$ cat src/rtl/dreg_rr_arbiter_pkg.sv
// rtl/dreg_rr_arbiter_pkg.sv - shared constants and helpers for the round-robin D-register arbiter
package dreg_rr_arbiter_pkg;

    localparam logic [0:0] ST_IDLE = 1'b0;
    localparam logic [0:0] ST_OWN  = 1'b1;

    // Bit width needed to hold values 0..n-1; never less than one bit.
    function automatic int clog2(input int n);
        int r;
        r = 0;
        for (int k = 0; k < 32; k++) begin
            if ((1 << r) < n) begin
                r = r + 1;
            end
        end
        return (r == 0) ? 1 : r;
    endfunction

    // Increment with explicit wrap so non-power-of-two requester counts work.
    function automatic int next_idx(input int i, input int n);
        return ((i + 1) == n) ? 0 : (i + 1);
    endfunction

endpackage

$ cat src/rtl/dreg_rr_arbiter_pick.sv
// rtl/dreg_rr_arbiter_pick.sv - combinational round-robin search starting at a priority pointer
module rr_pick
    import dreg_rr_arbiter_pkg::*;
#(
    parameter int NREQ = 4,
    parameter int IW   = clog2(NREQ)
) (
    input  logic [NREQ-1:0] i_req,
    input  logic [IW-1:0]   i_ptr,
    output logic [NREQ-1:0] o_onehot,
    output logic [IW-1:0]   o_idx,
    output logic            o_any
);

    // Walk ptr, ptr+1, ... with wrap; the first requester found wins.
    always_comb begin
        int j;
        j        = 0;
        o_onehot = '0;
        o_idx    = '0;
        o_any    = 1'b0;
        for (int k = 0; k < NREQ; k++) begin
            j = int'(i_ptr) + k;
            if (j >= NREQ) begin
                j = j - NREQ;
            end
            if (!o_any && i_req[j]) begin
                o_any       = 1'b1;
                o_idx       = IW'(j);
                o_onehot[j] = 1'b1;
            end
        end
    end

endmodule

$ cat src/rtl/dreg_rr_arbiter.sv
// rtl/dreg_rr_arbiter.sv - round-robin write controller for a shared WIDTH-bit register with burst lock
module dreg_rr_arbiter
    import dreg_rr_arbiter_pkg::*;
#(
    parameter int NREQ     = 4,
    parameter int WIDTH    = 8,
    parameter int MAX_LOCK = 4
) (
    input  logic                     clk,
    input  logic                     rst_n,
    input  logic [NREQ-1:0]          req,
    input  logic [NREQ-1:0]          lock,
    input  logic [NREQ*WIDTH-1:0]    din,
    input  logic                     hold,
    output logic [NREQ-1:0]          gnt,
    output logic [WIDTH-1:0]         Q,
    output logic                     q_valid,
    output logic [$clog2(NREQ)-1:0]  q_src
);

    localparam int IW = clog2(NREQ);
    localparam int CW = clog2(MAX_LOCK + 1);

    logic [IW-1:0]    r_ptr;
    logic [0:0]       r_st;
    logic [IW-1:0]    r_owner;
    logic [CW-1:0]    r_cnt;
    logic [WIDTH-1:0] r_q;
    logic             r_q_valid;
    logic [IW-1:0]    r_q_src;

    logic [NREQ-1:0]  w_pick_onehot;
    logic [IW-1:0]    w_pick_idx;
    logic             w_pick_any;
    logic             w_owner_cont;
    logic [IW-1:0]    w_win_idx;
    logic             w_grant;

    rr_pick #(
        .NREQ (NREQ),
        .IW   (IW)
    ) u_pick (
        .i_req    (req),
        .i_ptr    (r_ptr),
        .o_onehot (w_pick_onehot),
        .o_idx    (w_pick_idx),
        .o_any    (w_pick_any)
    );

    // The locked owner keeps the register until it drops lock/req or exhausts its burst.
    assign w_owner_cont = (r_st == ST_OWN) && req[r_owner] && lock[r_owner]
                          && (r_cnt < CW'(MAX_LOCK));
    assign w_win_idx    = w_owner_cont ? r_owner : w_pick_idx;
    assign w_grant      = rst_n && !hold && (w_owner_cont || w_pick_any);

    // One-hot grant decoded from the winning index; silent in reset or hold.
    always_comb begin
        gnt = '0;
        if (w_grant) begin
            gnt[w_win_idx] = 1'b1;
        end
    end

    // Shared data register: loads the winner's data, otherwise holds.
    always_ff @(posedge clk or negedge rst_n) begin
        if (!rst_n) begin
            r_q <= '0;
        end else if (w_grant) begin
            r_q <= din[w_win_idx*WIDTH +: WIDTH];
        end
    end

    // Arbitration state: pointer rotation, burst ownership and load reporting.
    always_ff @(posedge clk or negedge rst_n) begin
        if (!rst_n) begin
            r_ptr     <= '0;
            r_st      <= ST_IDLE;
            r_owner   <= '0;
            r_cnt     <= '0;
            r_q_valid <= 1'b0;
            r_q_src   <= '0;
        end else if (w_grant) begin
            r_q_valid <= 1'b1;
            r_q_src   <= w_win_idx;
            r_ptr     <= IW'(next_idx(int'(w_win_idx), NREQ));
            if (w_owner_cont) begin
                r_cnt <= r_cnt + CW'(1);
            end else if (lock[w_win_idx]) begin
                r_st    <= ST_OWN;
                r_owner <= w_win_idx;
                r_cnt   <= CW'(1);
            end else begin
                r_st  <= ST_IDLE;
                r_cnt <= '0;
            end
        end else begin
            r_q_valid <= 1'b0;
            if (!hold) begin
                r_st  <= ST_IDLE;
                r_cnt <= '0;
            end
        end
    end

    assign Q       = r_q;
    assign q_valid = r_q_valid;
    assign q_src   = r_q_src;

endmodule

$ cat config.mk
export PLATFORM = ihp-sg13g2
export DESIGN_NAME = dreg_rr_arbiter
export DESIGN_NICKNAME = d
export VERILOG_FILES = /design/src/rtl/dreg_rr_arbiter_pkg.sv /design/src/rtl/dreg_rr_arbiter_pick.sv /design/src/rtl/dreg_rr_arbiter.sv
export SDC_FILE = /design/constraint.sdc
export NUM_CORES = 1
export LEC_CHECK = 0
export BUFFER_PORTS_ARGS = -buffer_cell sg13g2_buf_4
export CORE_MARGIN = 30
export CORE_UTILIZATION = 54
export DETAILED_ROUTE_END_ITERATION = 8
export PLACE_DENSITY = 0.9
export SLEW_MARGIN = 5
export SYNTH_ARGS = -nofsm -noshare
export SYNTH_HDL_FRONTEND = slang
export SYNTH_SLANG_ARGS = --single-unit
$ cat constraint.sdc
create_clock -name clk -period 2.9 [get_ports clk]
set_input_delay 0.58 -clock clk [delete_from_list [all_inputs] [get_ports clk]]
set_output_delay 0.58 -clock clk [all_outputs]
set_load 0.01 [all_outputs]
Word level (Yosys, flattened, before mapping)

Index checks and enable logic that the tools add are counted.

Input bits: 43
Bits in registers: 19
Output and inout port bits: 15

Eq/ne operators: 3
Bitwise logic cells: 1
Mux-type cells: 44
Reduce and logical (&&, ||, !) cells: 16
Add/subtract/negate cells: 9
Order comparisons: 12
Shift operators: 1

Operators by type and width:

| cell                  | count |
|---|---|
| $lt 32x4->1 const B   | 4 |
| $mux 32               | 4 |
| $ge 32x4->1 const B   | 3 |
| $sub 32x4->32 const B | 3 |
| $shiftx 32x6->8       | 1 |
| $mux 1                | 22 |
| $bmux 1 s2            | 7 |
| $mux 2                | 6 |
| $logic_and 1x1->1     | 9 |
| $mux 3                | 3 |
| $add 2x1->3 const B   | 2 |
| $add 2x2->3 const B   | 2 |
| $lt 2x3->1 const B    | 2 |
| $logic_not 1->1       | 4 |
| $mux 4                | 1 |
| $sub 2x3->4 const B   | 1 |
| $add 3x1->3 const B   | 1 |
| $eq 3x3->1 const B    | 1 |
| $ge 2x3->1 const B    | 1 |
| $lt 3x3->1 const B    | 1 |
| $reduce_and 3->1      | 1 |
| $demux 1 s2           | 1 |
| $ge 2x1->1 const B    | 1 |
| $ne 2x1->1 const B    | 1 |
| other kinds (4)       | 4 |

Longest topological paths before layout

Gate-level depths: netlist of run 1.

Word-level depth: 21
Mapped depth: 8
Depth with buffers taken out: 7

By module

Synthesis of run 1 repeated with hierarchy kept, for this count alone.

Cell total of the unflattened synthesis: 158
Area, all modules: 2,436.1 sq um

Modules (own cells, without submodules):

| module          | cells an instance | instances | area each (sq um) |
|---|---|---|---|
| dreg_rr_arbiter | 126               | 1         | 2,124.0 |
| rr_pick         | 32                | 1         | 312.1 |

Least setup slack after synthesis of run 1

No wires, ideal clock.

Path kind: input to output
Start point: input port req[3]
End point: output port gnt[0]
Path buffers: 1
Cell stages on the path: 7
Arrival: 1.434 ns
Setup slack: 0.886 ns
Path through: or2_1 > and4_2 > or3_2 > o21ai_1 > and2_1 > buf_2 > and2_1

Longest elaborated chain between the ends: 19
Elaborated cells between the ends (all ways): 40

RTL lines:

| what                                                                  | RTL line                   | source |
|---|---|---|
| start: declaration                                                    | dreg_rr_arbiter.sv:11      | `input logic [NREQ-1:0] req,` |
| $bmux 1 s2                                                            | dreg_rr_arbiter_pick.sv:27 | `if (!o_any && i_req[j]) begin` |
| $mux 1 (implied by the code) (2 in series)                            | dreg_rr_arbiter_pick.sv:27 |  |
| $mux 1                                                                | dreg_rr_arbiter_pick.sv:27 |  |
| $logic_not 1->1                                                       | dreg_rr_arbiter_pick.sv:27 |  |
| $logic_and 1x1->1                                                     | dreg_rr_arbiter_pick.sv:27 |  |
| $mux 1                                                                | dreg_rr_arbiter_pick.sv:27 |  |
| $logic_not 1->1                                                       | dreg_rr_arbiter_pick.sv:27 |  |
| $logic_and 1x1->1                                                     | dreg_rr_arbiter_pick.sv:27 |  |
| (+2 left out)                                                         | -                          |  |
| $logic_and 1x1->1                                                     | dreg_rr_arbiter_pick.sv:27 |  |
| $mux 2                                                                | dreg_rr_arbiter_pick.sv:27 |  |
| $mux 2                                                                | dreg_rr_arbiter.sv:53      | `assign w_win_idx = w_owner_cont ? r_owner : w_pick_idx;` |
| $lt 2x3->1 (implied by the code) / $ge 2x1->1 (equally long branches) | dreg_rr_arbiter.sv:60      | `gnt[w_win_idx] = 1'b1;` |
| $logic_and 1x1->1 (implied by the code)                               | dreg_rr_arbiter.sv:60      |  |
| $mux 1 (implied by the code)                                          | dreg_rr_arbiter.sv:60      |  |
| $demux 1 s2                                                           | dreg_rr_arbiter.sv:60      |  |
| $mux 4 *                                                              | dreg_rr_arbiter.sv:59      | `if (w_grant) begin` |
| end: declaration                                                      | dreg_rr_arbiter.sv:15      | `output logic [NREQ-1:0] gnt,` |

Mark *: on every way between the ends. The rest lies on a longest branch, timed or not. The select of a mux whose other input is x is not followed.

Worst setup path after layout of run 1

Ends and elaborated chain as after synthesis.

==> impl_metrics.toml, run 1 <==
[global_routing]
grt_pass1_wl_um = 9560
grt.total_usage_pct = 5.63
antenna_found_initial = 0
grt_max_degree = 9
grt_overflow = 0
grt_pass1_vias = 1358

[routing]
drc_errors = 0
drt_pre_antenna_iters = 4
vias = 1317
routed_wl_um = 6350
drt_first_iter_violations = 128
wl_metal3_um = 2820
wl_per_cell_um = 30.2
wl_metal4_um = 331
antenna_left = 0
wl_metal2_um = 3200
routed_via_density = 6.27

[cells_and_area]
syn_to_final_growth_pct = 37.4
diodes = 0
drive_gt1_share_pct = 34.3
final_core_util_pct = 75.8
finalNetCount = 254

[clock_network]
cts_buffers = 5
cts_tree = "built"
clockRootBuffer = "buf_2"
htree_levels = 2
clk_latency_ns = 0.19
clkSlewWorstSetupHoldPaths_ns = 0.05
cts.sinks = 19
cts.path.max_buffers = 2
cts_resized = 0
hold_buffers = 0
cts_setup_buffers = 0

[sta]
hold_viol = 0
fin_ws_ns = 0.482
slew_headroom_pct = 87.4
worst_pin_slew_ns = 0.316
fin_setup_tns_ns = 0
fmax_mhz = 414
skew_ns = 0.00864
final_max_slew_viol_count = 0
setup_viol = 0
drv_fanout = 0
hold_slack_ns = 0.309
timing.final.crit_share_pct = 83.4
rsz0062_at_grt = "no"
min_period_ns = 2.42

[yosys]
seq_area_frac_synth_pct = 40.5
muxShareOfSynthArea_pct = 15.8
synth_cells = 145
yosysTopAreaCellShare_pct = 40.5
ys_types = 31
yosysTopAreaCell = "dfrbpq_1"
ys_warn_count = 1
synth_compound_area_share_pct = 18.2
synth_comb_area_leader = "compound AO/OA/AOI/OAI gates"
synth_area_leaders = "dfrbpq_1, mux2_1, o21ai_1"
ys_ff_latch = 19
syn_avg_cell_area_um2 = 15.8
syn_area_um2 = 2300
yosys.area_share.simple_pct = 17.8
synthXorXnorAreaFrac_pct = 0.632
synth_nets = 188

[floorplanning]
io_pins = 58
core_um2 = 4160
nWellTaps = 0
die_width_um = 125
row_count = 17
die-area_um2 = 15700
die_h_um = 125
start_util_pct = 55.2

[placement]
numPortBuffers = 57
dp_hpwl_um = 5360
place_congestion = 0.608
dp_slack_ns = 0.511

[power_and_ir_drop]
p_per_area_nw_per_um2 = 342
leakage_nw = 86.9
power_mw = 1.08
max-vdd-ir-drop_uv = 2120

[job]
drv_cap = 0

[critical_path]
cp_max_fo = 6
crit_type = "in2out"
crit_required_ns = 2.32
cp-start-kind = "input port"
endpoint_kind = "output pin"
cp.arrival_ns = 1.84

[min_path]
hp-class = "reg2reg"

[outcome]
outcome = "completed"
[critical path, stage by stage]
cell and delay (ns):
buf_4 0.08, nand2_1 0.09, a21oi_1 0.11, a22oi_1 0.09
o21ai_1 0.28, and2_1 0.22, buf_1 0.17, and2_1 0.12
buf_4 0.09
[flip-flops by register name, indices dropped and copies added (netlist names)]
name and cells:
r_cnt 3, r_owner 2, r_ptr 2, Q 8, q_valid 1, r_st 1
q_src 2
[path summary, 6_finish.rpt]
path                                   startpoint              endpoint  slack (ns)  cells after the start
max                                        req[3]                gnt[0]        0.48                      9
min                              Q[2]$_DFFE_PN0P_      Q[2]$_DFFE_PN0P_        0.31                      2
max reg2reg                r_owner[0]$_DFFE_PN0P_      Q[3]$_DFFE_PN0P_        1.21                      8
min reg2reg                      Q[2]$_DFFE_PN0P_      Q[2]$_DFFE_PN0P_        0.31                      2
max in group asynchronous                   rst_n  q_src[1]$_DFFE_PN0P_        2.02                      2
min in group asynchronous                   rst_n      Q[3]$_DFFE_PN0P_        0.59                      1
[through the flow]
| step | instance area (µm²) | std cells |
|---|---|---|
| 3_3_place_gp | 3100 | 204 |
| 2_1_floorplan | 2300 | 145 |
| 6_report | 3160 | 210 |
| 4_1_cts | 3160 | 210 |
| 3_5_place_dp | 3100 | 204 |
| 5_1_grt | 3160 | 210 |
[layout by cell type (no fill, tap or decap)]
cell	Yosys	routed
nand4_1	1	1
nor2b_1	1	1
or2_1	1	1
a21oi_1	6	6
buf_4	0	57
and2_1	6	6
nand2_2	2	2
and4_2	1	1
or2_2	1	1
nand3b_1	2	2
a21oi_2	1	1
a22oi_1	10	10
xnor2_1	1	1
inv_1	15	16
nand2_1	10	10
nor2_1	4	4
nor2b_2	2	2
nor3_1	2	2
o21ai_1	19	19
or4_1	1	1
nor4_1	1	1
buf_1	2	7
buf_2	2	6
and2_2	1	1
nand2b_1	4	4
a221oi_1	3	3
mux2_1	20	20
or3_2	1	1
a21o_1	2	2
nand3_1	2	2
dfrbpq_1	19	19
[where the power goes]
group | internal [mW] | switching (mW)
clock network | 0.0353 | 0.0543
logic | 0.249 | 0.199
registers | 0.487 | 0.0549
[cell usage after synthesis (all sizes together)]
cell type	instances
a21o	2
a21oi	7
a221oi	3
a22oi	10
and2	7
and4	1
buf	6
dfrbpq	19
inv	15
mux2	20
nand2	12
nand2b	4
nand3	2
nand3b	2
nand4	1
nor2	4
nor2b	3
nor3	2
nor4	1
o21ai	19
or2	2
or3	1
or4	1
xnor2	1
[kinds of logic (layout without fill, tap and decap cells)]
family	after synthesis	in the layout
DFF	19	19
AOI/OAI and AO/OA	41	41
xor gates and xnor gates	1	1
muxes	20	20
and+or+nand+nor	43	43
buffers and inverters	21	86
[area by class of cell]
cell class | count | area, µm²
Clock buffer | 5 | 45.4
Clock inverter | 1 | 5.44
Fill cell | 195 | 1010
Inverter | 15 | 81.6
Multi-Input combinational cell | 105 | 1200
Sequential cell | 19 | 931
Timing Repair Buffer | 65 | 887
[per-layer routing]
metal / track usage, % / vias to the layer above / share of wire, %
Metal3: 8.80 / 69 / 44
Metal5: 0 / - / 0
Metal2: 14.2 / 589 / 50
Metal4: 0.177 / 0 / 5.2
Metal1: - / 659 / -
No activity file was read; power rests on OpenSTA's default activity.
==> run 2, diff against run 1 <==
--- a/config.mk
+++ b/config.mk
@@ -5,11 +5,12 @@
 export SDC_FILE = /design/constraint.sdc
 export NUM_CORES = 1
 export LEC_CHECK = 0
+export ABC_AREA = 1
 export BUFFER_PORTS_ARGS = -buffer_cell sg13g2_buf_4
 export CORE_MARGIN = 30
-export CORE_UTILIZATION = 54
+export CORE_UTILIZATION = 46
 export DETAILED_ROUTE_END_ITERATION = 8
-export PLACE_DENSITY = 0.9
+export PLACE_DENSITY = 0.81
 export SLEW_MARGIN = 5
 export SYNTH_ARGS = -nofsm -noshare
 export SYNTH_HDL_FRONTEND = slang
==> constraint.sdc (replaced) <==
create_clock -name clk -period 1.95 [get_ports clk]
set_input_delay 0.39 -clock clk [delete_from_list [all_inputs] [get_ports clk]]
set_output_delay 0.39 -clock clk [all_outputs]
set_load 0.01 [all_outputs]
==> run 2 against run 1 <==
Worst setup slack worse by 0.35 ns. First-iteration DRC count down 48%. Cell area up 9.7%. Sequential share of layout area down 2.5 points. Clock power up 100%.
==> impl_metrics.toml, run 2 <==
[yosys]
syn_avg_cell_area_um2 = 11.9
ys_types = 21
syn_area_um2 = 2490
yosysTopAreaCell = "dfrbpq_1"
synth_nets = 253
ys.flop_type = "dfrbpq_1"
seq_area_frac_synth_pct = 37.3
ys_ff_latch = 19
synth_cells = 210
synth_area_leaders = "dfrbpq_1, nand2_1, nor2_1"
ys_warn_count = 1
yosysTopAreaCellShare_pct = 37.3
netlist_top_cells_count = "nand2_1, inv_1, nor2_1"
synth_most_common_cell = "nand2_1"

[cells_and_area]
num-fill-cells = 286
seqCellArea_um2 = 933
multiInputGateArea_um2 = 1320
final_cell_mix = "buf_4, nand2_1, inv_1"
diodes = 0
final_core_util_pct = 66.0
layout_commonest_cell = "buf_4"
finalNetCount = 329
design_area_um2 = 3460
largest_register_ffs = 8
drive_gt1_share_pct = 27.0
syn_to_final_growth_pct = 38.7

[power_and_ir_drop]
netSwitchingFraction_pct = 40.7
pwr-share-clk_pct = 7.7
max-vdd-ir-drop_uv = 7190
seqPwrFrac_pct = 35.2
power.switching_uw = 958
leakage_nw = 133
p_int_mw = 1.40
pwr-share-comb_pct = 57.1
p_per_area_nw_per_um2 = 680
power_mw = 2.35

[min_path]
hold_depth = 2
hp-class = "reg2reg"

[clock_network]
clkSlewWorstSetupHoldPaths_ns = 0.04
htree_levels = 2
clk_latency_ns = 0.19
cts_tree = "built"
hold_buffers = 0
cts.sinks = 19
clockRootBuffer = "buf_4"
cts.path.max_buffers = 2
cts_buffers = 5

[floorplanning]
die_h_um = 134
io_pins = 58
start_util_pct = 47.6
die_width_um = 134
core_um2 = 5240
nWellTaps = 0
die-area_um2 = 17900
row_count = 19

[critical_path]
crit_required_ns = 1.56
cp_common_cell = "nand2_1"
cp.arrival_ns = 1.43
crit_type = "reg2out"
cp_max_fo = 6
cp_slowest_stage_delay_ns = 0.22
path_cells = "buf_2 -> xor2_1 -> nor2_1 -> nor2_2 -> nand3_1 -> nand2_1 -> nand2_1 -> a21oi_2 -> nand2_1 -> nor2_1 -> buf_4"
slowest_stage = "dfrbpq_2"
endpoint_kind = "output pin"
reg2reg_depth = 14
cp-start-kind = "register"

[global_routing]
antenna_found_initial = 0
grt_pass1_wl_um = 9830
grt_overflow = 0
grt.total_usage_pct = 4.99
grt_pass1_vias = 1508
grt_max_degree = 9

[routing]
antenna_left = 0
wl_metal2_um = 3420
drt_pre_antenna_iters = 4
drt_first_iter_violations = 67
routed_via_density = 5.36
wl_metal4_um = 138
routed_wl_um = 6530
drc_errors = 0
wl_per_cell_um = 22.9
vias = 1529
wl_metal3_um = 2970

[placement]
dp_hpwl_um = 5560
place_congestion = 0.551
place_area_um2 = 3340
numPortBuffers = 57

[sta]
skew_ns = 0.00680
slew_headroom_pct = 91.2
fin_setup_tns_ns = 0
setup_viol = 0
drv_fanout = 0
fmax_mhz = 551
rsz0062_at_grt = "no"
timing.final.crit_share_pct = 93.1
final_max_slew_viol_count = 0
hold_viol = 0
min_period_ns = 1.82
worst_pin_slew_ns = 0.221

[job]
drv_cap = 0

[outcome]
outcome = "completed"
run 2: cell types whose count changed after synthesis, sizes merged, moves of 5 or more:
cell | previous run | this run
nand2 | 12 | 52
inv | 15 | 31
o21ai | 19 | 14
nor2 | 4 | 33
a21oi | 7 | 20
mux2 | 20 | 0
nand3 | 2 | 19
and2 | 7 | 0
run 2: cell families after synthesis:
kind of cell,after synthesis,share of synthesized area [%]
buffers and inverters,37,10.0
and+or+nand+nor,109,34.7
DFF,19,37.3
AOI/OAI and AO/OA,43,16.8
xor gates and xnor gates,2,1.16
run 2: metrics by stage:
stage | std cells | hold WS (ns) | worst slack, ns
floorplan | 210 | 0.268 | 0.298
global placement | 274 | 0.282 | 0.155
detailed placement | 274 | 0.283 | 0.136
CTS | 280 | 0.294 | 0.0104
global route | 285 | 0.309 | 0.00107
finish | 285 | 0.293 | 0.135
run 2: worst paths after layout:
path | startpoint | to | slack, ns
max | r_ptr[0]$_DFFE_PN0P_ | gnt[2] | 0.13
min | r_cnt[1]$_DFFE_PN0P_ | r_cnt[1]$_DFFE_PN0P_ | 0.29
max reg2reg | r_ptr[0]$_DFFE_PN0P_ | Q[0]$_DFFE_PN0P_ | 0.26
min reg2reg | r_cnt[1]$_DFFE_PN0P_ | r_cnt[1]$_DFFE_PN0P_ | 0.29
max in group asynchronous | rst_n | r_st$_DFFE_PN0P_ | 1.26
min in group asynchronous | rst_n | Q[0]$_DFFE_PN0P_ | 0.40
run 2: timing repair:
| item | in CTS | in global routing |
|---|---|---|
| gates resized for setup | 0 | 3 |
| endpoints found under the setup margin | 0 | 4 |
| setup buffers | 0 | 5 |
run 2: layer usage:
layer / track usage, % / vias up / share of wire [%]
Metal1: - / 840 / -
Metal2: 12.6 / 671 / 52
Metal3: 7.85 / 18 / 45
Metal4: 0 / 0 / 2.1
Metal5: 0 / - / 0
run 2: worst max-delay path, delay by kind of cell, from the launching register on:
family	cells	cell delay [ns]
AO/OA/AOI/OAI	1	0.13
buffers and inverters	2	0.23
flip-flops	1	0.22
XOR/XNOR	1	0.13
AND/OR/NAND/NOR	7	0.53
run 2: area by class of cell:
class                   count  share of cell area [%]
repair buffers             75                    27.7
clock buffers               5                    2.10
multi-input cells         154                    38.1
inverters                  31                    4.98
flip-flops and latches     19                    27.0
clock inverters             1                   0.157
run 2: power by group through the flow:
stage | Clock (mW) | Combinational [mW] | Sequential (mW)
after floorplan | 0 | 0.866 | 0.831
after global placement | 0 | 1.28 | 0.831
after detailed placement | 0 | 1.29 | 0.831
after CTS | 0.184 | 1.29 | 0.828
after global routing | 0.196 | 1.51 | 0.840
final | 0.181 | 1.34 | 0.828
==> run 3, diff against run 2 <==
--- a/config.mk
+++ b/config.mk
@@ -8,9 +8,10 @@
 export ABC_AREA = 1
 export BUFFER_PORTS_ARGS = -buffer_cell sg13g2_buf_4
 export CORE_MARGIN = 30
-export CORE_UTILIZATION = 46
+export CORE_UTILIZATION = 51
+export CTS_BUF_LIST = sg13g2_buf_8 sg13g2_buf_16
 export DETAILED_ROUTE_END_ITERATION = 8
-export PLACE_DENSITY = 0.81
+export PLACE_DENSITY = 0.85
 export SLEW_MARGIN = 5
 export SYNTH_ARGS = -nofsm -noshare
 export SYNTH_HDL_FRONTEND = slang
==> constraint.sdc (replaced) <==
create_clock -name clk -period 2 [get_ports clk]
set_input_delay 0.4 -clock clk [delete_from_list [all_inputs] [get_ports clk]]
set_output_delay 0.4 -clock clk [all_outputs]
set_load 0.01 [all_outputs]
==> run 3 against run 2 <==
Utilization is 8.2 points higher. Count of clock-buffer cells in the layout stayed put. Critical path depth stayed put. Clock skew is 0.0036 ns lower. Critical endpoint is now gnt[0]. Largest power group unchanged.
==> impl_metrics.toml, run 3 (synthesis results as in run 2) <==
[cells_and_area]
finalNetCount = 330
layout_commonest_cell = "buf_4"
final_cell_mix = "buf_4, nand2_1, inv_1"
diodes = 0
largest_register_ffs = 8
syn_to_final_growth_pct = 40.9
drive_gt1_share_pct = 26.6

[critical_path]
startpoint = "lock[1]"
path_cells = "buf_4 -> nand3_1 -> nand3_1 -> nand2_1 -> nor2b_1 -> inv_1 -> nor2_1 -> a21oi_2 -> buf_1 -> nor3_1 -> buf_4"
endpoint = "gnt[0]"
cp.arrival_ns = 1.50
cp.depth = 11
slowest_stage = "nor2b_1"
crit_type = "in2out"
endpoint_kind = "output pin"
critPathBufInv = 4
crit_required_ns = 1.60
rr_endpoint = "Q[7]$_DFFE_PN0P_"
cp-start-kind = "input port"
reg2reg_setup_slack_ns = 0.25
regToRegStartpoint = "r_ptr[0]$_DFFE_PN0P_"
reg2reg_depth = 15
cp_max_fo = 5
crit_family = "simple AND/OR/NAND/NOR gates"
cp_slowest_stage_delay_ns = 0.14

[sta]
min_period_ns = 1.90
setup_viol = 0
final_max_slew_viol_count = 0
fmax_mhz = 526
skew_ns = 0.00320
slew_headroom_pct = 90.6
worst_pin_slew_ns = 0.235
timing.final.crit_share_pct = 95.1
hold_viol = 0
drv_fanout = 0
fin_setup_tns_ns = 0
rsz0062_at_grt = "yes"
fin_ws_ns = 0.0985

[routing]
antenna_left = 0
vias = 1527
wl_per_cell_um = 23.3
routed_via_density = 5.34
drc_errors = 0
drt_pre_antenna_iters = 4
routed_wl_um = 6670
drt_first_iter_violations = 105

[floorplanning]
row_count = 18
die_width_um = 130
nWellTaps = 0
die-area_um2 = 16900
start_util_pct = 52.7
core_um2 = 4740
io_pins = 58
die_h_um = 130

[global_routing]
grt_max_degree = 9
antenna_found_initial = 0
grt_pass1_vias = 1530
grt_overflow = 0
grt_pass1_wl_um = 10100
grt.total_usage_pct = 5.36

[clock_network]
htree_levels = 2
cts.path.max_buffers = 2
clk_latency_ns = 0.14
clkSlewWorstSetupHoldPaths_ns = 0.03
clockRootBuffer = "buf_8"
cts.sinks = 19
hold_buffers = 0
cts_buffers = 5
cts_tree = "built"

[outcome]
outcome = "completed"

[power_and_ir_drop]
leakage_nw = 97.3
p_per_area_nw_per_um2 = 692
max-vdd-ir-drop_uv = 8640

[placement]
place_congestion = 0.584
dp_slack_ns = 0.119
dp_hpwl_um = 5670
numPortBuffers = 57

[min_path]
hp-class = "reg2reg"

[job]
drv_cap = 0
run 3: worst min path at each step:
stage                      endpoint  slack [ns]  depth (start not counted)                 start
3_5_place_dp   r_cnt[1]$_DFFE_PN0P_        0.28                          2  r_cnt[1]$_DFFE_PN0P_
2_1_floorplan  r_cnt[1]$_DFFE_PN0P_        0.27                          2  r_cnt[1]$_DFFE_PN0P_
5_1_grt        r_cnt[1]$_DFFE_PN0P_        0.31                          2  r_cnt[1]$_DFFE_PN0P_
4_1_cts        r_cnt[1]$_DFFE_PN0P_        0.29                          2  r_cnt[1]$_DFFE_PN0P_
3_3_place_gp   r_cnt[1]$_DFFE_PN0P_        0.28                          2  r_cnt[1]$_DFFE_PN0P_
6_report       r_cnt[1]$_DFFE_PN0P_        0.29                          2  r_cnt[1]$_DFFE_PN0P_
run 3: where the power goes:
part | internal [mW] | switching (mW)
Combinational | 0.559 | 0.786
Sequential | 0.735 | 0.0692
Clock | 0.185 | 0.0984
run 3: per-stage QoR:
step	area, µm²	hold slack [ns]	cells	power (mW)	utilization [%]
3_3_place_gp	3320	0.279	272	2.03	70.2
4_1_cts	3450	0.292	278	2.34	72.8
2_1_floorplan	2490	0.268	210	1.65	-
5_1_grt	3510	0.308	286	2.63	74.2
6_report	3510	0.289	286	2.43	74.2
3_5_place_dp	3320	0.285	272	2.06	70.2
run 3: worst reg2reg max path: stages, from the launching register on:
cell	delay, ns
dfrbpq_1	0.21
buf_2	0.14
nand2_1	0.08
nand2_1	0.06
nand2_1	0.07
inv_1	0.05
nor2_1	0.04
nand2_1	0.03
nand3_1	0.12
a21oi_2	0.15
buf_1	0.17
buf_1	0.18
nand2_1	0.08
o21ai_1	0.05
a21oi_1	0.09
a21oi_1	0.10
run 3: per-layer routing:
layer | track usage [%] | share of wire, % | wire, µm
Metal4 | 0 | 2.7 | 178
Metal5 | 0 | 0 | 0
Metal3 | 9.59 | 49 | 3300
Metal2 | 12.1 | 48 | 3200
run 3: layout make-up:
cell class              count  area [µm²]
clock buffers               5         118
clock inverters             1        5.44
fillers                   251        1220
inverters                  31         172
multi-input cells         154        1310
flip-flops and latches     19         931
repair buffers             76         974
run 3: repair_timing:
item / 4_1_cts / 5_1_grt
gates resized for setup: 0 / 1
endpoints found under the setup margin: 0 / 5
setup buffers: 0 / 8
hold endpoints to repair: 0 / 0
